<file path="src/rtl/hqm_rcfwl_gclk_rcb_pkg.sv">
// Shared types and constants for the RCFWL grid-clock RCB enable controller.
package hqm_rcfwl_gclk_rcb_pkg;

    localparam int unsigned WAKE_DLY_DEF = 4;
    // Wake count must hold WAKE_DLY-1 for the full 1..15 range
    localparam int unsigned WAKE_W       = 4;

    typedef enum logic [1:0] {
        OFF  = 2'd0,
        WAKE = 2'd1,
        ON   = 2'd2,
        HYST = 2'd3
    } rcbState_t;

    // Shared counter is wide enough for either the wake or the hysteresis count
    function automatic int unsigned cntWidth(input int unsigned hystW);
        return (hystW > WAKE_W) ? hystW : WAKE_W;
    endfunction

endpackage

</file>
<file path="src/rtl/hqm_rcfwl_gclk_dncnt.sv">
// Loadable down-counter that sticks at zero instead of wrapping.
module hqm_rcfwl_gclk_dncnt #(
    parameter int unsigned W = 4
) (
    input  logic         CkGridX1N,
    input  logic         AsyncRstB,
    input  logic         Load,
    input  logic [W-1:0] LoadVal,
    input  logic         Dec,
    output logic [W-1:0] Cnt
);

    // Load has priority; decrement is ignored once the count reaches zero
    always_ff @(posedge CkGridX1N or negedge AsyncRstB) begin
        if (!AsyncRstB) begin
            Cnt <= '0;
        end else if (Load) begin
            Cnt <= LoadVal;
        end else if (Dec && (Cnt != '0)) begin
            Cnt <= Cnt - W'(1);
        end
    end

endmodule

</file>
<file path="src/rtl/hqm_rcfwl_gclk_rcb_en_ctrl.sv">
// RCB clock-gate enable controller: four-phase ClkReq/ClkAck handshake with a
// wake delay before acknowledge and idle hysteresis before gating.
// Optional feature macro: RCFWL_GCLK_RCB_FORCE_ON_EN adds the ForceOn input.
module hqm_rcfwl_gclk_rcb_en_ctrl
    import hqm_rcfwl_gclk_rcb_pkg::*;
#(
    parameter int unsigned WAKE_DLY = WAKE_DLY_DEF,
    parameter int unsigned HYST_W   = 4
) (
    input  logic              CkGridX1N,
    input  logic              AsyncRstB,
`ifdef RCFWL_GCLK_RCB_FORCE_ON_EN
    input  logic              ForceOn,
`endif
    input  logic              ClkReq,
    input  logic [HYST_W-1:0] HystCnt,
    input  logic              FdCfg,
    input  logic              RdCfg,
    output logic              RcbEn,
    output logic              Fd,
    output logic              Rd,
    output logic              ClkAck,
    output logic              Active
);

    localparam int unsigned CNT_W = cntWidth(HYST_W);

    rcbState_t        state;
    rcbState_t        stateNxt;
    logic             armed;
    logic             forceOn;
    logic             cntLoad;
    logic             cntDec;
    logic [CNT_W-1:0] cntLoadVal;
    logic [CNT_W-1:0] cnt;
    logic             rcbEnNxt;
    logic             clkAckNxt;

`ifdef RCFWL_GCLK_RCB_FORCE_ON_EN
    assign forceOn = ForceOn;
`else
    assign forceOn = 1'b0;
`endif

    // Shared wake / hysteresis counter
    hqm_rcfwl_gclk_dncnt #(
        .W (CNT_W)
    ) uDnCnt (
        .CkGridX1N (CkGridX1N),
        .AsyncRstB (AsyncRstB),
        .Load      (cntLoad),
        .LoadVal   (cntLoadVal),
        .Dec       (cntDec),
        .Cnt       (cnt)
    );

    // Next-state, counter control and next output values
    always_comb begin
        stateNxt   = state;
        cntLoad    = 1'b0;
        cntDec     = 1'b0;
        cntLoadVal = '0;
        if (forceOn) begin
            stateNxt = ON;
        end else begin
            case (state)
                OFF: begin
                    if (ClkReq) begin
                        stateNxt   = WAKE;
                        cntLoad    = 1'b1;
                        cntLoadVal = CNT_W'(WAKE_DLY - 1);
                    end
                end
                WAKE: begin
                    if (cnt == '0) begin
                        stateNxt = ClkReq ? ON : HYST;
                    end else begin
                        cntDec = 1'b1;
                    end
                end
                ON: begin
                    if (!ClkReq) begin
                        if (HystCnt == '0) begin
                            stateNxt = OFF;
                        end else begin
                            stateNxt   = HYST;
                            cntLoad    = 1'b1;
                            cntLoadVal = CNT_W'(HystCnt - HYST_W'(1));
                        end
                    end
                end
                HYST: begin
                    if (ClkReq) begin
                        stateNxt = ON;
                    end else if (cnt == '0) begin
                        stateNxt = OFF;
                    end else begin
                        cntDec = 1'b1;
                    end
                end
                default: stateNxt = OFF;
            endcase
        end
        // First edge after reset release only arms the controller
        if (!armed) begin
            stateNxt = state;
            cntLoad  = 1'b0;
            cntDec   = 1'b0;
        end
        rcbEnNxt  = (stateNxt != OFF);
        clkAckNxt = (stateNxt == ON);
    end

    // State, arming flag and registered outputs
    always_ff @(posedge CkGridX1N or negedge AsyncRstB) begin
        if (!AsyncRstB) begin
            state  <= OFF;
            armed  <= 1'b0;
            RcbEn  <= 1'b0;
            ClkAck <= 1'b0;
            Active <= 1'b0;
            Fd     <= 1'b0;
            Rd     <= 1'b0;
        end else begin
            armed  <= 1'b1;
            state  <= stateNxt;
            RcbEn  <= rcbEnNxt;
            ClkAck <= clkAckNxt;
            Active <= rcbEnNxt;
            // LCP bits only follow config while the clock is gated off
            if (state == OFF) begin
                Fd <= FdCfg;
                Rd <= RdCfg;
            end
        end
    end

endmodule

</file>
<file path="config.mk">
export PLATFORM = ihp-sg13g2
export DESIGN_NAME = hqm_rcfwl_gclk_rcb_en_ctrl
export DESIGN_NICKNAME = d
export VERILOG_FILES = /design/src/rtl/hqm_rcfwl_gclk_rcb_pkg.sv /design/src/rtl/hqm_rcfwl_gclk_dncnt.sv /design/src/rtl/hqm_rcfwl_gclk_rcb_en_ctrl.sv
export SDC_FILE = /design/constraint.sdc
export NUM_CORES = 1
export LEC_CHECK = 0
export ABC_AREA = 1
export CORE_AREA = 30 30 93 96
export CTS_BUF_LIST = sg13g2_buf_8
export DETAILED_ROUTE_END_ITERATION = 7
export DIE_AREA = 0 0 123 126
export DONT_BUFFER_PORTS = 1
export PLACE_DENSITY = 0.4
export SKIP_CTS_REPAIR_TIMING = 1
export SYNTH_ARGS = -nofsm -noshare
export SYNTH_HDL_FRONTEND = slang
export SYNTH_SLANG_ARGS = --single-unit
</file>
<file path="constraint.sdc">
create_clock -name CkGridX1N -period 2.2 [get_ports CkGridX1N]
set_input_delay 0 -clock CkGridX1N [delete_from_list [all_inputs] [get_ports CkGridX1N]]
set_output_delay 0 -clock CkGridX1N [all_outputs]
set_load 0.02 [all_outputs]
</file>
<file path="ihp-sg13g2_excerpts/config.mk">
# Excerpt of ihp-sg13g2/config.mk
# A value set with ?= is a default, which the design's own settings replace.
export DONT_USE_CELLS += \
sg13g2_lgcp_1 \
sg13g2_sighold \
sg13g2_slgcp_1 \
sg13g2_dfrbp_2
export CORE_MARGIN ?= 17.5
export PLACE_DENSITY ?= 0.65
export MIN_ROUTING_LAYER    ?= Metal2
export MAX_ROUTING_LAYER    ?= Metal5
</file>
<file path="ihp-sg13g2_excerpts/tech.lef">
# Excerpt of ihp-sg13g2/lef/sg13g2_tech.lef
LAYER Metal1
  TYPE ROUTING ;
  DIRECTION HORIZONTAL ;
  PITCH 0.42 ;
  WIDTH 0.16 ;
END Metal1
LAYER Metal2
  TYPE ROUTING ;
  DIRECTION VERTICAL ;
  PITCH 0.48 ;
  WIDTH 0.20 ;
END Metal2
LAYER Metal3
  TYPE ROUTING ;
  DIRECTION HORIZONTAL ;
  PITCH 0.42 ;
  WIDTH 0.20 ;
END Metal3
LAYER Metal4
  TYPE ROUTING ;
  DIRECTION VERTICAL ;
  PITCH 0.48 ;
  WIDTH 0.20 ;
END Metal4
LAYER Metal5
  TYPE ROUTING ;
  DIRECTION HORIZONTAL ;
  PITCH 0.42 ;
  WIDTH 0.20 ;
END Metal5
# Excerpt of ihp-sg13g2/lef/sg13g2_stdcell.lef
SITE CoreSite
  CLASS CORE ;
  SIZE 0.48 BY 3.78 ;
END CoreSite
</file>
<file path="ihp-sg13g2_excerpts/setRC.tcl">
# Excerpt of ihp-sg13g2/setRC.tcl
# Resistance in kohm and capacitance in pF, per um of wire. Final timing uses extracted values instead.
set_layer_rc -layer Metal2 -resistance 2.53519E-03 -capacitance 1.69121E-04
set_layer_rc -layer Metal3 -resistance 1.54329E-03 -capacitance 1.82832E-04
set_layer_rc -layer Metal4 -resistance 6.31424E-04 -capacitance 1.66454E-04
set_layer_rc -layer Metal5 -resistance 6.84051E-04 -capacitance 8.57431E-05
set_wire_rc -signal -resistance 2.07259E-03 -capacitance 1.73072E-04
set_wire_rc -clock -resistance 2.48603E-03 -capacitance 1.44812E-04
</file>
<file path="ihp-sg13g2_excerpts/cells.lib">
/* Excerpt of the cell library that the flow read, with its values unchanged. Cells: for some kinds
   of gate, the type with the most instances after synthesis of the first run. It also covers part
   of the worst setup path after synthesis of the first run. Delay tables are given for some arcs of
   that path. Everything else is left out. */
/* ihp-sg13g2/lib/sg13g2_stdcell_typ_1p20V_25C.lib */
library (sg13g2_stdcell_typ_1p20V_25C) {
  delay_model : table_lookup;
  capacitive_load_unit (1,pf);
  leakage_power_unit : "1pW";
  time_unit : "1ns";
  voltage_unit : "1V";
  nom_temperature : 25;
  nom_voltage : 1.2;
  operating_conditions (sg13g2_stdcell_typ_1p20V_25C) {
    process : 1;
    temperature : 25;
    voltage : 1.2;
  }
  lu_table_template (TIMING_DELAY_7x7ds1) {
    variable_1 : input_net_transition;
    variable_2 : total_output_net_capacitance;
  }
  cell (sg13g2_dfrbpq_1) {
    area : 48.9888;
    cell_leakage_power : 510.516;
    pin (Q) {
      direction : "output";
      function : "IQ";
    }
    pin (CLK) {
      direction : "input";
      capacitance : 0.00276968;
    }
    pin (D) {
      direction : "input";
      capacitance : 0.00141962;
    }
    pin (RESET_B) {
      direction : "input";
      capacitance : 0.00508666;
    }
    ff (IQ,IQN) {
      clear : "RESET_B'";
      clocked_on : "CLK";
      next_state : "D";
    }
  }
  cell (sg13g2_inv_1) {
    area : 5.4432;
    cell_leakage_power : 63.0032;
    pin (Y) {
      direction : "output";
      function : "!(A)";
    }
    pin (A) {
      direction : "input";
      capacitance : 0.00286745;
    }
  }
  cell (sg13g2_inv_4) {
    area : 10.8864;
    pin (Y) {
      direction : "output";
      function : "!(A)";
      timing () {
        related_pin : "A";
        timing_sense : negative_unate;
        timing_type : combinational;
        cell_fall (TIMING_DELAY_7x7ds1) {
          index_1 ("0.0186, 0.0966, 0.174, 0.3294, 0.6408, 1.263, 2.5074");
          index_2 ("0.001, 0.0936, 0.156, 0.2592, 0.432, 0.72, 1.2");
          values ( \
            "0.0162646, 0.0721143, 0.106943, 0.164463, 0.260761, 0.421334, 0.688736", \
            "0.0319803, 0.117677, 0.155566, 0.214491, 0.310953, 0.471342, 0.73874", \
            "0.0399339, 0.151627, 0.196367, 0.260684, 0.359729, 0.520436, 0.787565", \
            "0.0498548, 0.202455, 0.260076, 0.338028, 0.4494, 0.616963, 0.884761", \
            "0.0632911, 0.277363, 0.355427, 0.458509, 0.59727, 0.791468, 1.07765", \
            "0.0809626, 0.381209, 0.492814, 0.63427, 0.822692, 1.06998, 1.41155", \
            "0.10351, 0.516585, 0.67809, 0.883321, 1.14304, 1.48649, 1.93155" \
          );
        }
      }
    }
    pin (A) {
      direction : "input";
      capacitance : 0.0112211;
    }
  }
  cell (sg13g2_nand2_1) {
    area : 7.2576;
    cell_leakage_power : 81.2456;
    pin (Y) {
      direction : "output";
      function : "!(A*B)";
      timing () {
        related_pin : "A";
        timing_sense : negative_unate;
        timing_type : combinational;
        cell_rise (TIMING_DELAY_7x7ds1) {
          index_1 ("0.0186, 0.0966, 0.174, 0.3294, 0.6408, 1.263, 2.5074");
          index_2 ("0.001, 0.0234, 0.039, 0.0648, 0.108, 0.18, 0.3");
          values ( \
            "0.022718, 0.0868603, 0.130096, 0.20142, 0.320847, 0.520133, 0.85146", \
            "0.0437056, 0.129513, 0.174291, 0.246105, 0.365471, 0.565524, 0.89649", \
            "0.0541793, 0.163308, 0.213434, 0.287968, 0.407899, 0.606988, 0.938816", \
            "0.0673349, 0.215685, 0.278617, 0.36541, 0.493274, 0.695091, 1.0268", \
            "0.0822709, 0.29173, 0.37664, 0.49014, 0.644312, 0.865312, 1.20561", \
            "0.0964593, 0.388683, 0.511224, 0.665425, 0.871485, 1.1448, 1.53076", \
            "0.10454, 0.507495, 0.681373, 0.905076, 1.19194, 1.56387, 2.05647" \
          );
        }
      }
    }
    pin (A) {
      direction : "input";
      capacitance : 0.00288593;
    }
    pin (B) {
      direction : "input";
      capacitance : 0.00297812;
    }
  }
  cell (sg13g2_nor3_2) {
    area : 16.3296;
    pin (Y) {
      direction : "output";
      function : "!(A+B+C)";
      timing () {
        related_pin : "B";
        timing_sense : negative_unate;
        timing_type : combinational;
        cell_rise (TIMING_DELAY_7x7ds1) {
          index_1 ("0.0186, 0.0966, 0.174, 0.3294, 0.6408, 1.263, 2.5074");
          index_2 ("0.001, 0.0468, 0.078, 0.1296, 0.216, 0.36, 0.6");
          values ( \
            "0.0646975, 0.269395, 0.406645, 0.633352, 1.01275, 1.64505, 2.69874", \
            "0.0892436, 0.298488, 0.43628, 0.663492, 1.04352, 1.67575, 2.72967", \
            "0.103805, 0.324675, 0.46273, 0.689967, 1.07028, 1.70316, 2.75697", \
            "0.121817, 0.374676, 0.516109, 0.744561, 1.12484, 1.75806, 2.81241", \
            "0.144463, 0.459076, 0.61494, 0.853322, 1.23753, 1.87139, 2.92623", \
            "0.178861, 0.584793, 0.771326, 1.04058, 1.44919, 2.09473, 3.1501", \
            "0.233236, 0.762208, 1.00207, 1.33103, 1.8054, 2.50736, 3.5984" \
          );
        }
      }
    }
    pin (A) {
      direction : "input";
      capacitance : 0.00575969;
    }
    pin (B) {
      direction : "input";
      capacitance : 0.0057518;
    }
    pin (C) {
      direction : "input";
      capacitance : 0.00557185;
    }
  }
}
</file>
* Use of the excerpt's cells after synthesis of the first run
** Instances and area
- nand2_1 :: number 18, area 130.6 µm²
- dfrbpq_1 :: number 11, area 538.9 µm²
- inv_1 :: number 8, area 43.5 µm²
- inv_4 :: number 2, area 21.8 µm²
- nor3_2 :: number 1, area 16.3 µm²
- types not in the excerpt (15) :: number 40, area 401.0 µm²
- all cells :: number 80, area 1152.1 µm²

* Worst setup path after synthesis of the first run, arc by arc
Ideal clock, no wire load.
** Launch
- Path type :: reg2reg
- Launch clock arrival :: 0.0000 ns
** Arc by arc
- dfrbpq_1 :: arc CLK to Q, edge in and out rise to rise, input slew 0.0000 ns, load capacitance 0.0179 pF, cell delay 0.1964 ns, arrival at the output 0.1964 ns
- inv_4 :: arc A to Y, edge in and out rise to fall, input slew 0.0819 ns, load capacitance 0.0173 pF, cell delay 0.0431 ns, arrival at the output 0.2395 ns
- nor3_2 :: arc B to Y, edge in and out fall to rise, input slew 0.0299 ns, load capacitance 0.0085 pF, cell delay 0.1019 ns, arrival at the output 0.3414 ns
- nand3_1 :: arc C to Y, edge in and out rise to fall, input slew 0.0906 ns, load capacitance 0.0142 pF, cell delay 0.1634 ns, arrival at the output 0.5048 ns
- nand3_1 :: arc A to Y, edge in and out fall to rise, input slew 0.1405 ns, load capacitance 0.0119 pF, cell delay 0.1025 ns, arrival at the output 0.6073 ns
- inv_2 :: arc A to Y, edge in and out rise to fall, input slew 0.0829 ns, load capacitance 0.0141 pF, cell delay 0.0536 ns, arrival at the output 0.6609 ns
- nand2_1 :: arc A to Y, edge in and out fall to rise, input slew 0.0383 ns, load capacitance 0.0031 pF, cell delay 0.0345 ns, arrival at the output 0.6954 ns
- nand2_1 :: arc B to Y, edge in and out rise to fall, input slew 0.0342 ns, load capacitance 0.0014 pF, cell delay 0.0418 ns, arrival at the output 0.7372 ns
** End of the path
- Arrival time :: 0.7372 ns
- Required time :: 2.0811 ns
- Slack :: 1.3438 ns

==> impl_results.md, run 1 <==
* Status: finished, violations left
* Failing checks: fanout limit
* Worst Tran Pin Value at 308.8 ps
* Hold EP: Fd
* Vias in the first global route at 546
* Most frequent cells in the layout: nand2_1 (18), dfrbpq_1 (11), inv_1 (9), nand3_1 (9), o21ai_1 (5)
* Clock sink total at 11
* Total power at 834.7 µW
* Largest net degree at the start of global routing at 12
* Max-fanout violation count at 1
* DR vias/cell at 5.667
* DRC viols at 0
* Leakage power at 177.5 nW
* Sequential-to-total area share from yosys stat at 46.77%
* # Taps at 0
* Syn Inst Count at 80
* ANT nets after route at 0
* Hold path depth at 1
* CTS H-tree lvls at 1
* Nets at 94
* Final Routed Wirelength at 2040 µm
* Global route overflow at 0
* CTS tree: done
* Synthesized cell area at 1152 µm²
* Slew margin rel. at 87.68%
* Net Count, Synth at 89
* Clk pin slew, worst setup/hold paths at 30 ps
* Avg WL per Cell at 24.29 µm
* CTS max path bufs at 2
* Reg2reg start: state[1]
* Worst Path Arrival at 1010 ps
* Final Hold Vio Count at 0
* WP data required at 2210 ps
* Initial antenna violation count at 0
* Cells on worst reg2reg path at 7
* Maxcap violations at 0
* Crit Path Max Fanout at 5
* Part of the cycle the worst path needs at 45.26%
* RSZ-0062 raised after global routing: no
* Hold wc startpoint: FdCfg
* Worst-Skew Late Latency at 130 ps
* Inserted Diodes at 0
* Die area at 15,500 µm²
* Worst setup EP type: flop
* Fmax at 1004 MHz
* Worst Skew at 2.766 ps
* Netlist cell types at 20
* Reg-to-Reg End: uDnCnt.Cnt[3]
* Dpl hpwl at 1706 µm
* Metal2 Wirelength at 1151 µm
* Row cnt at 17
* Syn_area_per_cell at 14.40 µm²
* Worst IR Drop VDD at 3021 µV
* Max Slew Vio Count at 0
* Die Y-Extent at 126 µm
* Core ar. at 4010 µm²
* Clock root buffer: buf_8
* Input/output buffers at 0
* Starting Density at 28.73%
* Starting DRT DRC Count at 13
* Routed Metal3 length at 879 µm
* Final Critical Period at 995.7 ps
* Cts bufs inserted at 3
* Total iterations of the first detailed-routing run at 4
* Die W at 123 µm
* Min-delay worst type: in -> reg
* Fin Setup TNS at 0 ps
* Syn. warnings at 1
* Crit start category: flop
* R2R Setup Slk at 1200 ps
* Placer Congestion at 0.4925
* Fillers at 277
* Via count at 476
* Critical path class: reg -> reg
* Flops & latches, synth at 11
* WL Metal4 at 9 µm
* Commonest non-fill, non-tap cell in the layout: nand2_1
* Layout cell share with drive strength beyond 1 at 15.48%
* Final setup viols at 0
* P&R area growth vs syn at 7.402%
* PD cells at 674.6 nW/µm²
* IO Pins at 14
* First-pass GRT wire length at 3441 µm
* GRT Total Usage at 2.062%
==> logic make-up after synthesis <==
family	share of synthesized area, %
AND/OR/NAND/NOR	31.65
buffers and inverters	6.929
flip-flops	46.77
AO/OA/AOI/OAI	7.087
XOR/XNOR	3.780
multiplexers	3.150
other	0.6299
==> cells in the mapped netlist <==
cell type,number,area [µm²]
nor4_1,1,10.89
nor3_2,1,16.33
tiehi,1,7.258
dfrbpq_1,11,538.9
a21oi_1,4,36.29
buf_1,1,7.258
inv_1,8,43.55
nand2_2,3,32.66
nand2_1,18,130.6
nor2b_1,3,27.22
mux2_1,2,36.29
nor2_1,2,14.52
nand3_1,9,81.65
xnor2_1,1,14.52
nor2_2,3,32.66
xor2_1,2,29.03
nor3_1,2,18.14
o21ai_1,5,45.36
inv_4,2,21.77
inv_2,1,7.258
==> worst max-delay path: stages, from the launching register on <==
cell and delay [ps]:
dfrbpq_1 220, inv_4 50, nor3_2 120, nand3_1 210, nand3_1 130, inv_2 60, nand2_1 40, nand2_1 50
==> flip-flops by register name (all words and copies together), names as in the netlist <==
register,cells
Rd,1
Active,1
uDnCnt.Cnt,4
state,2
Fd,1
ClkAck,1
armed,1
==> final cells by class <==
type / instances / area [µm²] / area share (%)
flip-flops and latches: 11 / 538.9 / 43.55
multi-input cells: 56 / 526.2 / 42.52
inverters: 11 / 72.58 / 5.865
clock buffers: 3 / 70.76 / 5.718
repair buffers: 1 / 16.33 / 1.320
tie cells: 1 / 7.258 / 0.5865
clock inverters: 1 / 5.443 / 0.4399
==> report_power, final <==
| part | switching (mW) | total, mW | internal, mW |
|---|---|---|---|
| Combinational | 0.115 | 0.209 | 0.0943 |
| Clock | 0.0538 | 0.156 | 0.102 |
| Sequential | 0.0764 | 0.470 | 0.394 |
| Total | 0.245 | 0.835 | 0.590 |
==> worst max path at each step <==
stage | from | endpoint | slack [ps] | depth (start not counted)
finish | state[1] | uDnCnt.Cnt[3] | 1200 | 7
global route | armed | uDnCnt.Cnt[3] | 1020 | 6
CTS | state[1] | uDnCnt.Cnt[3] | 1190 | 6
detailed placement | state[1] | uDnCnt.Cnt[3] | 1200 | 7
global placement | state[1] | uDnCnt.Cnt[3] | 1190 | 7
floorplan | state[1] | uDnCnt.Cnt[1] | 1340 | 7
==> stage by stage <==
| step | instance area [µm²] | worst slack, ps | utilization (%) | instances | hold WS (ps) |
|---|---|---|---|---|---|
| after CTS | 1221 | 1187 | 30.45 | 83 | -29.81 |
| final | 1237 | 1204 | 30.86 | 84 | 6.904 |
| after global routing | 1237 | 1024 | 30.86 | 84 | 4.455 |
| after floorplan | 1152 | 1344 | - | 80 | 97.01 |
| after detailed placement | 1145 | 1199 | 28.55 | 79 | 108.2 |
| after global placement | 1145 | 1190 | 28.55 | 79 | 105.5 |
==> per-layer routing <==
metal,global-route usage [%],part of all wire [%],vias up
Metal5,0,0,-
Metal4,0,0.44,0
Metal3,3.624,43,2
Metal2,4.751,56,202
Metal1,-,-,272
Note: power is estimated with default switching activity, not from simulation.
==> inputs of run 2 (changes only) <==
--- a/config.mk
+++ b/config.mk
@@ -5,13 +5,13 @@
 export SDC_FILE = /design/constraint.sdc
 export NUM_CORES = 1
 export LEC_CHECK = 0
-export ABC_AREA = 1
+export ABC_AREA = 0
 export CORE_AREA = 30 30 93 96
 export CTS_BUF_LIST = sg13g2_buf_8
 export DETAILED_ROUTE_END_ITERATION = 7
 export DIE_AREA = 0 0 123 126
 export DONT_BUFFER_PORTS = 1
-export PLACE_DENSITY = 0.4
+export PLACE_DENSITY = 0.45
 export SKIP_CTS_REPAIR_TIMING = 1
 export SYNTH_ARGS = -nofsm -noshare
 export SYNTH_HDL_FRONTEND = slang
==> constraint.sdc (replaced) <==
create_clock -name CkGridX1N -period 0.86 [get_ports CkGridX1N]
set_input_delay 0 -clock CkGridX1N [delete_from_list [all_inputs] [get_ports CkGridX1N]]
set_output_delay 0 -clock CkGridX1N [all_outputs]
set_load 0.02 [all_outputs]
==> run 2 against run 1 <==
Compared with the run above: the run ends with fanout limit, setup timing unresolved; via count is 33% higher; area after synthesis is 11% higher; clock power grew to 2.5 times the previous value; non-clock buffer count is 24 higher; critical path depth is 2 lower; worst setup slack worse by 1200 ps; sequential power is 140% higher; routed wire length is 19% higher; sequential share of layout area is 8.9 points lower; critical endpoint is now uDnCnt.Cnt[1]; highest routed layer unchanged.
==> impl_results.md, run 2 <==
* Largest register FFs at 4 (unchanged)
* Final Hold Vio Count at 0 (unchanged)
* Most frequent cell after synthesis: dfrbpq_1 (was nand2_1)
* Post-route cell area at 1569 µm² (was 1237 µm²)
* ANT nets after route at 0 (unchanged)
* Die W at 123 µm (unchanged)
* IO Pins at 14 (unchanged)
* DR vias/cell at 6.010 (was 5.667)
* Flops & latches, synth at 11 (unchanged)
* DRC viols at 0 (unchanged)
* WP data required at 870 ps (was 2210 ps)
* Maxcap violations at 0 (unchanged)
* # Taps at 0 (unchanged)
* Avg WL per Cell at 23.06 µm (was 24.29 µm)
* Net Count, Synth at 88 (was 89)
* Crit Path Max Fanout at 3 (was 5)
* Clock root buffer: buf_8 (unchanged)
* Syn. warnings at 1 (unchanged)
* Placer Congestion at 0.5060 (was 0.4925)
* Post-synth top cells: dfrbpq_1 (11), mux2_1 (7), inv_1 (6), nor2b_1 (6), nor3_1 (6) (was nand2_1 (18), dfrbpq_1 (11), nand3_1 (9))
* Die area at 15,500 µm² (unchanged)
* Status: finished, violations left (unchanged)
* Max-fanout violation count at 1 (unchanged)
* Critical-path cell list: nor4_2, buf_1, nor2_2, mux2_1, mux2_1 (was inv_4, nor3_2, nand3_1, nand3_1, inv_2, nand2_1, nand2_1)
* P&R area growth vs syn at 22.35% (was 7.402%)
* PD cells at 1473 nW/µm² (was 674.6 nW/µm²)
* R2R Setup Slk at -30 ps (was 1200 ps)
* Worst Path Arrival at 900 ps (was 1010 ps)
* Fillers at 256 (was 277)
* Clock sink total at 11 (unchanged)
* Setup ws final at -31.31 ps (was 1204 ps)
* Vias in the first global route at 691 (was 546)
* Ys flop type: dfrbpq_1 (unchanged)
* Final Critical Period at 891.3 ps (was 995.7 ps)
* Global route overflow at 0 (unchanged)
* Netlist cell types at 27 (was 20)
* GRT Total Usage at 2.274% (was 2.062%)
* Total power at 2.313 mW (was 834.7 µW)
* Core ar. at 4010 µm² (unchanged)
* Area of the multi-input gates at 705.8 µm² (was 526.2 µm²)
* Die Y-Extent at 126 µm (unchanged)
* Critical path class: reg -> reg (unchanged)
* Starting Density at 31.99% (was 28.73%)
* Sequential standard cell area at 544.3 µm² (was 538.9 µm²)
* Synthesized cell area at 1283 µm² (was 1152 µm²)
* Max Slew Vio Count at 0 (unchanged)
* Inserted Diodes at 0 (unchanged)
* CTS tree: done (unchanged)
* Worst IR Drop VDD at 6301 µV (was 3021 µV)
* Syn Inst Count at 79 (was 80)
* Top flop regs: uDnCnt.Cnt x4, state x2 (unchanged)
* First-pass GRT wire length at 3974 µm (was 3441 µm)
* Fmax at 1122 MHz (was 1004 MHz)
* Critical Path Most Common Cell: mux2_1
* Largest net degree at the start of global routing at 12 (unchanged)
* Worst setup EP type: flop (unchanged)
* Clk pin slew, worst setup/hold paths at 30 ps (about the same)
* Slew margin rel. at 87.69% (was 87.68%)
* Ranking of synthesized cells by area: dfrbpq_1 (42%), mux2_1 (9.9%), nor4_2 (5.1%) (was dfrbpq_1 (47%), nand2_1 (11%), nand3_1 (7.1%))
* Sequential-to-total area share from yosys stat at 42.01% (was 46.77%)
* Buf/Inv on CP at 1 (was 2)
* Slowest stage delay, CP at 210 ps (was 220 ps)
* Initial antenna violation count at 0 (unchanged)
* Row cnt at 17 (unchanged)
* Worst Skew at 1.552 ps (was 2.766 ps)
* Worst Tran Pin Value at 308.7 ps (was 308.8 ps)
* Most frequent cells in the layout: buf_1 (21), dfrbpq_1 (8), inv_1 (7), mux2_1 (7), o21ai_1 (5) (was nand2_1 (18), dfrbpq_1 (11), inv_1 (9), nand3_1 (9), o21ai_1 (5))
* Via count at 631 (was 476)
* Crit start category: flop (unchanged)
* CTS max path bufs at 2 (unchanged)
* Final setup viols at 5 (was 0)
* Final Routed Wirelength at 2421 µm (was 2040 µm)
* Failing checks: fanout limit, setup timing (was fanout limit)
* Dpl hpwl at 1964 µm (was 1706 µm)
* Reg with most FFs: uDnCnt.Cnt (unchanged)
* Worst-Skew Late Latency at 130 ps (about the same)
* Top cell type's share of synthesized area at 42.01% (was 46.77%)
* Min-delay worst type: in -> reg (unchanged)
* Delay-heaviest family, CP: simple AND/OR/NAND/NOR gates (unchanged)
* DP Area at 1399 µm² (was 1145 µm²)
* Most area-hungry cell type in the Yosys netlist: dfrbpq_1 (unchanged)
* Total iterations of the first detailed-routing run at 4 (unchanged)
* Starting DRT DRC Count at 43 (was 13)
* Input/output buffers at 0 (unchanged)
* Commonest non-fill, non-tap cell in the layout: buf_1 (was nand2_1)
* Worst path slowest cell: nor4_2 (was dfrbpq_1)
* Part of the cycle the worst path needs at 103.6% (was 45.26%)
* Leakage power at 160.4 nW (was 177.5 nW)
* Syn_area_per_cell at 16.24 µm² (was 14.40 µm²)
* Nets at 115 (was 94)
* Layout cell share with drive strength beyond 1 at 21.90% (was 15.48%)
* Cts bufs inserted at 3 (unchanged)
* CTS H-tree lvls at 1 (unchanged)
* RSZ-0062 raised after global routing: yes (was no)
run 2: cell count changes in the layout (fill, tap and decap cells not counted), sizes merged, moves of 3 or more:
cell / change
buf: +23
nand2: -16
nand3: -8
inv: -5
mux2: +5
nor4: +5
nor2b: +3
nor3: +3
run 2: path summary, 6_finish.rpt:
check                                end  cells after the start          start
max                        uDnCnt.Cnt[1]                      5  uDnCnt.Cnt[3]
min                                   Rd                      1          RdCfg
max reg2reg                uDnCnt.Cnt[1]                      5  uDnCnt.Cnt[3]
min reg2reg                           Rd                      1             Rd
max in group asynchronous  uDnCnt.Cnt[0]                      1      AsyncRstB
min in group asynchronous          armed                      1      AsyncRstB
run 2: cell type report:
| type | instances | area share (%) |
|---|---|---|
| Inverter | 6 | 2.081 |
| Clock buffer | 3 | 4.509 |
| Clock inverter | 1 | 0.3468 |
| Multi-Input combinational cell | 58 | 44.97 |
| Sequential cell | 11 | 34.68 |
| Timing Repair Buffer | 25 | 12.95 |
| Tie cell | 1 | 0.4624 |
run 2: metal layers:
| layer | routed length, µm | part of all wire [%] | GRT usage [%] |
|---|---|---|---|
| Metal2 | 1191 | 49 | 5.199 |
| Metal3 | 1227 | 51 | 4.030 |
| Metal4 | 2 | 0.083 | 0 |
| Metal5 | 0 | 0 | 0 |
run 2: logic make-up (layout without fill, tap and decap cells):
kind of cell	after synthesis	after routing	synth area share [%]
AOI/OAI and AO/OA	14	14	11.17
xor gates and xnor gates	1	1	1.132
DFF	11	11	42.01
buffers and inverters	9	35	6.082
and+or+nand+nor	36	36	29.14
other	1	1	0.5658
muxes	7	7	9.902
run 2: power breakdown:
part | internal (mW) | switching, mW
registers | 0.984 | 0.158
logic | 0.407 | 0.368
clock network | 0.261 | 0.135
run 2: stage by stage:
step	TNS, ps	worst slack (ps)	hold slack (ps)	utilization [%]	std cells
final	-81.45	-31.31	7.991	39.14	105
after global routing	-425.6	-90.95	1.895	39.14	105
after CTS	-151.9	-36.75	-31.55	36.79	102
after detailed placement	-84.88	-26.37	103.9	34.89	98
after global placement	-103.0	-45.73	104.8	34.89	98
after floorplan	0	0.2420	79.70	-	79
